### src/rtl/edgedetect_multi.sv
// edgedetect_multi: per-channel synchronizer, debounce filter, edge pulses and sticky W1C event flags
//   iCLK, iRST_N          clock (rising edge), asynchronous active-low reset
//   iSIG                  raw channel inputs
//   iRISE_EN / iFALL_EN   per-channel enables for setting oEVT on rising / falling edges
//   iCLR                  write-1-to-clear strobe for oEVT
//   oLEVEL                filtered, synchronized level
//   oRE / oFE / oRFE      one-cycle rising / falling / either edge pulses
//   oEVT, oIRQ            sticky event flags and their OR
module edgedetect_multi #(
  parameter int WIDTH       = 8,
  parameter int SYNC_STAGES = 2,
  parameter int FILTER_CNT  = 4
) (
  input  logic             iCLK,
  input  logic             iRST_N,
  input  logic [WIDTH-1:0] iSIG,
  input  logic [WIDTH-1:0] iRISE_EN,
  input  logic [WIDTH-1:0] iFALL_EN,
  input  logic [WIDTH-1:0] iCLR,
  output logic [WIDTH-1:0] oLEVEL,
  output logic [WIDTH-1:0] oRE,
  output logic [WIDTH-1:0] oFE,
  output logic [WIDTH-1:0] oRFE,
  output logic [WIDTH-1:0] oEVT,
  output logic             oIRQ
);
  localparam int CW = FILTER_CNT > 1 ? $clog2(FILTER_CNT) : 1;
  localparam logic [CW-1:0] CMAX = CW'(FILTER_CNT - 1);
  logic [WIDTH-1:0] s;
  logic [WIDTH-1:0] acc;
  logic [WIDTH-1:0] set;
  logic [CW-1:0]    cnt [WIDTH];
  generate
    if (SYNC_STAGES == 0) begin : g_bypass
      assign s = iSIG;
    end else begin : g_sync
      logic [SYNC_STAGES-1:0][WIDTH-1:0] sync;
      always_ff @(posedge iCLK or negedge iRST_N) begin
        if (!iRST_N) sync <= '0;
        else begin
          sync[0] <= iSIG;
          for (int k = 1; k < SYNC_STAGES; k++) sync[k] <= sync[k-1];
        end
      end
      assign s = sync[SYNC_STAGES-1];
    end
  endgenerate
  // a channel accepts its new level once the mismatch has survived FILTER_CNT edges
  always_comb begin
    acc = '0;
    for (int j = 0; j < WIDTH; j++) acc[j] = (s[j] != oLEVEL[j]) && (cnt[j] == CMAX);
  end
  assign set  = (oRE & iRISE_EN) | (oFE & iFALL_EN);
  assign oRFE = oRE | oFE;
  assign oIRQ = |oEVT;
  always_ff @(posedge iCLK or negedge iRST_N) begin
    if (!iRST_N) begin
      oLEVEL <= '0;
      oRE    <= '0;
      oFE    <= '0;
      oEVT   <= '0;
      for (int j = 0; j < WIDTH; j++) cnt[j] <= '0;
    end else begin
      oLEVEL <= oLEVEL ^ acc;
      oRE    <= acc & s;
      oFE    <= acc & ~s;
      oEVT   <= set | (~iCLR & oEVT);
      for (int j = 0; j < WIDTH; j++) cnt[j] <= (s[j] == oLEVEL[j] || acc[j]) ? '0 : cnt[j] + 1'b1;
    end
  end
endmodule
### config.mk
export PLATFORM = ihp-sg13g2
export DESIGN_NAME = edgedetect_multi
export DESIGN_NICKNAME = d
export VERILOG_FILES = /design/src/rtl/edgedetect_multi.sv
export SDC_FILE = /design/constraint.sdc
export NUM_CORES = 1
export LEC_CHECK = 0
export ABC_AREA = 1
export BUFFER_PORTS_ARGS = -buffer_cell sg13g2_buf_2
export CORE_AREA = 18 18 126 97
export DETAILED_ROUTE_END_ITERATION = 7
export DIE_AREA = 0 0 144 115
export PLACE_DENSITY_LB_ADDON = 0.1
export SLEW_MARGIN = 20
export SYNTH_ARGS = -nofsm -noshare
export SYNTH_HDL_FRONTEND = slang
export SYNTH_SLANG_ARGS = --single-unit
### constraint.sdc
create_clock -name iCLK -period 1.2 [get_ports iCLK]
set_input_delay 0.06 -clock iCLK [delete_from_list [all_inputs] [get_ports iCLK]]
set_output_delay 0.06 -clock iCLK [all_outputs]
set_load 0.01 [all_outputs]
==> results of run 1 <==
cell usage in the layout (no fill, tap or decap):
master and n:
buf_1 8, nor2_1 18, or2_1 8, nand2b_1 9
nor3_1 16, inv_2 5, nand2_2 9, dfrbpq_1 64
nand2_1 27, buf_8 16, xnor2_1 16, nand3_1 8
buf_2 78, dlygate4sd3_1 25, buf_4 1, o21ai_1 8
inv_1 18
registers in the layout, summed over array words and instances, names as in the netlist:
| name | cells |
|---|---|
| oFE | 8 |
| s | 8 |
| g_sync.sync | 8 |
| oRE | 8 |
| cnt | 16 |
| oLEVEL | 8 |
| oEVT | 8 |
what timing repair did:
item	in CTS	in global routing
resized for setup	0	0
hold endpoints to repair	18	0
hold buffers	25	0
final timing paths:
| path | start | endpoint | slack, ns | depth (start not counted) |
|---|---|---|---|---|
| setup reg to reg | oEVT[5] | oEVT[5] | 0.37 | 3 |
| max in group asynchronous | iRST_N | oLEVEL[1] | 0.47 | 4 |
| min in group asynchronous | iRST_N | oEVT[1] | 0.33 | 2 |
| hold reg to reg | g_sync.sync[6] | s[6] | 0.19 | 0 |
| setup / recovery | oEVT[2] | oIRQ | 0.31 | 5 |
| hold / removal | g_sync.sync[6] | s[6] | 0.19 | 0 |
report_power, final:
| group | internal, mW | total, mW | switching [mW] |
|---|---|---|---|
| logic | 0.458 | 0.842 | 0.384 |
| registers | 3.46 | 3.72 | 0.260 |
| clock network | 1.00 | 1.53 | 0.528 |
cell type report:
cell class,count,area share [%]
Timing Repair Buffer,111,19.8
Clock buffer,17,6.60
Inverter,23,2.26
Multi-Input combinational cell,119,18.6
Sequential cell,64,52.8
kinds of logic (layout without fill, tap and decap cells):
family	Yosys count	after routing	synth area share, %
AO/OA/AOI/OAI	8	8	1.66
XOR/XNOR	16	16	5.31
buffers and inverters	23	151	3.07
flip-flops	64	64	71.7
AND/OR/NAND/NOR	95	95	18.2
worst register-to-register path, delay by kind of cell (launching register included):
kind | cells | stage delay, ns
flip-flops | 1 | 0.20
buffers and inverters | 1 | 0.39
AND/OR/NAND/NOR | 2 | 0.12
through the flow:
stage | setup slack [ns] | hold WS [ns] | power [mW]
2_1_floorplan | 0.691 | 0.0922 | 4.14
3_3_place_gp | 0.511 | 0.152 | 4.50
3_5_place_dp | 0.480 | 0.152 | 4.52
4_1_cts | 0.287 | 0.187 | 6.14
5_1_grt | 0.196 | 0.174 | 6.38
6_report | 0.311 | 0.192 | 6.09
metal layers:
metal   global-route usage [%]  wire (um)  vias to the layer above
Metal5                       0          0                        -
Metal4                       0         49                        0
Metal3                    9.55       2830                       14
Metal2                    18.2       4400                      750
Metal1                       -          -                      962
==> key figures, run 1 <==
STA
  – Final Hold Viols: 0
  – Slew margin rel.: roughly nine tenths
  – Final worst clock skew: 0.00297 ns
  – Worst Tran Pin Value: 0.215 ns
  – Fmax: approximately 1100 MHz
  – Pins over their fanout limit: 1
  – TNS Setup: 0 ns
  – Setup Viol. Count Final: 0
  – RSZ-0062 raised after global routing: no
  – Min Tclk post-route: just under 0.9 ns
  – Pins Over Slew Limit: 0
  – Crit share post-route: about three quarters

Yosys
  – Syn_area_per_cell: 21.2 um2
  – Seq cells post-synth: 64
  – Top cells by area, synth: dfrbpq_1 72%, xnor2_1 5.3%, nand2_1 4.5%
  – Yosys top cell area share: 71.7%
  – Yosys top cell by area: dfrbpq_1
  – Register area share after synthesis: 71.7%
  – Netlist cell types: 12
  – Post-synth top cells: 64 x dfrbpq_1, 27 x nand2_1, 18 x inv_1, 18 x nor2_1
  – Top FF cell, synth: dfrbpq_1
  – Mapped Cells: a little over 200
  – Syn. warnings: 1
  – Mapped cell area: between 4000 and 5000 um2
  – Syn_nets: 240
  – Cell with the most instances after synthesis: dfrbpq_1

CTS
  – H-tree levels: 4
  – CTS Buf Count: 17
  – CTS root buf: buf_4
  – Clk sink count: 64
  – Clock-pin slew of the registers on the worst-case setup and hold paths: 0.03 ns
  – Clk buf depth: 2
  – CTS tree: done
  – Setup Buffers After CTS: 0
  – Clock Latency Late Sink: 0.32 ns

Pwr
  – Leakage: 185 nW
  – Total power per unit cell area: 1030 nW/um2
  – Max VDD drop: 12.7 mV

Status
  – Status: finished with violations
  – Failing checks: max-fanout violations

Setup path
  – Crit path cell chain: inv_2 > nand2_2 > nor2_1 > nand2_1 > buf_2
  – Max stage delay on crit path: 0.21 ns
  – Startpoint types: register
  – Buf/Inv on CP: 2
  – Crit path kind: reg2out
  – CP Max Fanout: 3
  – Top delay family on crit path: flip-flops
  – CP endpoint kind: primary output
  – Worst-path cell with the longest stage delay: dfrbpq_1
  – CP arrival: 0.83 ns
  – CP required: between 1 and 1.5 ns

Floorplanning
  – Tap Count: 0
  – Core ar.: roughly 8000 um2
  – Die Y-Extent: 115 um
  – Die Width: 144 um
  – Initial Utilization: 53.8%
  – Die footprint: 16600 um2
  – Num rows: 20
  – Io pins: 75

Final layout
  – Layout Utilization: around three quarters
  – Area growth syn-to-layout: 35.8%
  – Nets: 370
  – Non-Filler Instances: 334
  – Ant diodes: 0
  – Share of cells above drive strength 1: 32.6%
  – Final Instance Area: 5940 um2
  – Multi-input combinational cell area: 1100 um2
  – Layout fillers: ~350
  – Register area: 3140 um2

Routing
  – Vias per cell: 5.17
  – DR pass1 iterations: 4
  – Vias: about 1700
  – Final WL: ~7.3 mm
  – Drt wl/cell: 21.8 um
  – Starting DRT DRC Count: 71
  – Residual DRC: 0
  – Post-detailed-route count of antenna-violating nets: 0

Place
  – DP HPWL: 5.59 mm
  – Post-Place Cells: about 300
  – PortBufs: between 70 and 80
  – Area post-placement: 5140 um2
  – GPL Wtd Cong: 0.520

Flow run
  – Max cap viols: 0

Global routing
  – Initial antenna violation count: 0
  – GRT Overall Usage: 6.57%
  – Grt ovf: 0
  – First-pass GRT wire length: 11.9 mm
  – Vias in the first global route: 1877
  – Pin count of the biggest net entering global routing: 17

Worst hold path
  – Worst hold path type: reg2reg
(Power assumes the default switching activity.)
==> inputs of run 2 (changes only) <==
--- a/config.mk
+++ b/config.mk
@@ -7,9 +7,9 @@
 export LEC_CHECK = 0
 export ABC_AREA = 1
 export BUFFER_PORTS_ARGS = -buffer_cell sg13g2_buf_2
-export CORE_AREA = 18 18 126 97
+export CORE_AREA = 18 18 136 104
 export DETAILED_ROUTE_END_ITERATION = 7
-export DIE_AREA = 0 0 144 115
+export DIE_AREA = 0 0 154 122
 export PLACE_DENSITY_LB_ADDON = 0.1
 export SLEW_MARGIN = 20
 export SYNTH_ARGS = -nofsm -noshare
==> constraint.sdc (replaced) <==
create_clock -name iCLK -period 0.8 [get_ports iCLK]
set_input_delay 0.04 -clock iCLK [delete_from_list [all_inputs] [get_ports iCLK]]
set_output_delay 0.04 -clock iCLK [all_outputs]
set_load 0.01 [all_outputs]
==> key figures, run 2 (synthesized netlist as in run 1, its figures left out) <==
CTS
  – CTS root buf: buf_4 (unchanged)
  – H-tree levels: 4 (unchanged)
  – Clk sink count: 64 (unchanged)
  – Clock Latency Late Sink: 0.32 ns (about the same)
  – Clk buf depth: 2 (unchanged)
  – CTS Buf Count: 17 (unchanged)
  – Clock-pin slew of the registers on the worst-case setup and hold paths: 0.03 ns (about the same)
  – CTS tree: done (unchanged)

Global routing
  – GR peak layer: Metal2 (unchanged)
  – Metal4 Resource Use GR: 0% (unchanged)
  – GRT Overall Usage: 5.56% (was 6.57%)
  – Vias in the first global route: 1860 (was 1877)
  – Pin count of the biggest net entering global routing: 17 (unchanged)
  – Metal2 Resource Use GR: 13.5% (was 18.2%)
  – Initial antenna violation count: 0 (unchanged)
  – First-pass GRT wire length: 11.2 mm (was 11.9 mm)
  – GR Layer Usage Metal3: 9.31% (was 9.55%)
  – Grt ovf: 0 (unchanged)

STA
  – Pins over their fanout limit: 1 (unchanged)
  – Final Hold Viols: 0 (unchanged)
  – Final worst clock skew: 0.00162 ns (was 0.00297 ns)
  – Crit share post-route: 105%
  – Worst Tran Pin Value: 0.209 ns (was 0.215 ns)
  – Fmax: 1190 MHz
  – Fin worst setup slack: -0.0403 ns (was 0.311 ns)
  – RSZ-0062 raised after global routing: yes (was no)
  – Setup Viol. Count Final: 1 (was 0)
  – Min Tclk post-route: 0.840 ns
  – Slew margin rel.: 91.7% (was 91.4%)
  – Pins Over Slew Limit: 0 (unchanged)

Setup path
  – Startpoint types: register (unchanged)
  – Crit path kind: reg2out (unchanged)
  – Buf/Inv on CP: 1 (was 2)
  – Worst-path cell with the longest stage delay: dfrbpq_2 (was dfrbpq_1)
  – CP arrival: 0.80 ns (was 0.83 ns)
  – CP Depth: 4 (was 5)
  – Top delay family on crit path: simple AND/OR/NAND/NOR gates (was flip-flops)
  – CP required: 0.76 ns (was 1.14 ns)
  – CP endpoint kind: primary output (unchanged)
  – CP Max Fanout: 2 (was 3)
  – Reg2Reg Depth: 2 (was 3)
  – Crit path cell chain: nand2b_2 > nor2_2 > nand2_1 > buf_2 (was inv_2 > nand2_2 > nor2_1 > nand2_1 > buf_2)
  – Max stage delay on crit path: 0.18 ns (was 0.21 ns)

Final layout
  – Biggest register: cnt (unchanged)
  – Layout fillers: 459 (was 349)
  – Number of flip-flops under the largest register name: 16 (unchanged)
  – Commonest non-fill, non-tap cell in the layout: buf_2 (unchanged)
  – Share of cells above drive strength 1: 36.0% (was 32.6%)
  – Nets: 383 (was 370)
  – Register area: 3150 um2 (was 3140 um2)
  – Multi-input combinational cell area: 1120 um2 (was 1100 um2)
  – Most frequent cells in the layout: 77 x buf_2, 55 x dfrbpq_1, 32 x dlygate4sd3_1 (was 78 x buf_2, 64 x dfrbpq_1, 27 x nand2_1)
  – Area growth syn-to-layout: 40.7% (was 35.8%)
  – Layout Utilization: 62.9% (was 73.0%)
  – Ant diodes: 0 (unchanged)

Floorplanning
  – Die footprint: 18800 um2 (was 16600 um2)
  – Core ar.: 9780 um2 (was 8130 um2)
  – Num rows: 22 (was 20)
  – Initial Utilization: 44.7% (was 53.8%)
  – Die Y-Extent: 122 um (was 115 um)
  – Io pins: 75 (unchanged)
  – Tap Count: 0 (unchanged)
  – Die Width: 154 um (was 144 um)

Routing
  – Starting DRT DRC Count: 58 (was 71)
  – Post-detailed-route count of antenna-violating nets: 0 (unchanged)
  – Vias: 1737 (was 1726)
  – Drt wl/cell: 21.1 um (was 21.8 um)
  – Final WL: 7.34 mm (was 7.27 mm)
  – DR pass1 iterations: 5 (was 4)
  – Residual DRC: 0 (unchanged)
  – Vias per cell: 5.01 (was 5.17)

Pwr
  – Leakage: 282 nW (was 185 nW)
  – Total power per unit cell area: 1490 nW/um2 (was 1030 nW/um2)
  – Max VDD drop: 18.5 mV (was 12.7 mV)

Status
  – Failing checks: max-fanout violations, negative setup slack (was max-fanout violations)
  – Status: finished with violations (unchanged)

Place
  – PortBufs: 74 (unchanged)
  – Post-placement setup slack: 0.220 ns (was 0.480 ns)
  – DP HPWL: 5.24 mm (was 5.59 mm)
  – GPL Wtd Cong: 0.531 (was 0.520)

Worst hold path
  – Worst hold path type: in2async (was reg2reg)

Flow run
  – Max cap viols: 0 (unchanged)
## run 2: cell count changes in the layout (fill, tap and decap cells not counted), sizes merged
cell	before	now
buf	103	109
dlygate4sd3	25	32
## run 2: worst reg2reg max path, stage by stage, from the launching register on
cell,delay [ns]
dfrbpq_1,0.21
xnor2_1,0.13
nor2_1,0.07
## run 2: stage by stage
| step | setup TNS [ns] | instances | hold WS [ns] | cell area (um2) | total power, mW |
|---|---|---|---|---|---|
| 6_report | -0.0403 | 347 | 0.0313 | 6150 | 9.15 |
| 5_1_grt | -0.105 | 347 | 0.0329 | 6150 | 9.56 |
| 4_1_cts | -0.0415 | 345 | 0.0374 | 6120 | 9.22 |
| 3_5_place_dp | 0 | 292 | 0.131 | 5150 | 6.77 |
| 3_3_place_gp | 0 | 292 | 0.131 | 5150 | 6.75 |
| 2_1_floorplan | 0 | 206 | 0.0722 | 4370 | 6.21 |
## run 2: layout make-up
type,count,area share [%]
multi-input combinational,119,18.2
inverter,23,2.24
timing repair buffer,124,21.9
sequential,64,51.3
clock buffer,17,6.37
## run 2: where the power goes
| part | switching, mW | internal (mW) |
|---|---|---|
| sequential | 0.364 | 5.20 |
| combinational | 0.590 | 0.699 |
| clock | 0.794 | 1.50 |
| total | 1.75 | 7.40 |
## run 2: worst paths after layout
kind	startpoint	endpoint	slack, ns
worst max-delay path	oEVT[1]	oIRQ	-0.04
worst min-delay path	iRST_N	cnt[14]	0.03
worst max register to register	oLEVEL[2]	cnt[10]	0.26
worst min register to register	g_sync.sync[0]	s[0]	0.19
max in group asynchronous	iRST_N	oRE[7]	0.58
min in group iCLK	iSIG[0]	g_sync.sync[0]	0.18
## run 2: timing repair
| item | 4_1_cts | 5_1_grt |
|---|---|---|
| setup buffers | 4 | 2 |
| gates cloned | 0 | 0 |
| gates resized for setup | 12 | 4 |
| hold buffers | 32 | 0 |
| hold endpoints to repair | 16 | 0 |
| pin swaps | 3 | 2 |
| setup endpoints to repair | 1 | 3 |
## run 2: routing by layer
layer   share of wire (%)  vias to the layer above  wire (um)
Metal5                  0                        -          0
Metal4               0.23                        0         17
Metal3                 45                       12       3330
Metal2                 54                      740       3990
Metal1                  -                      985          -
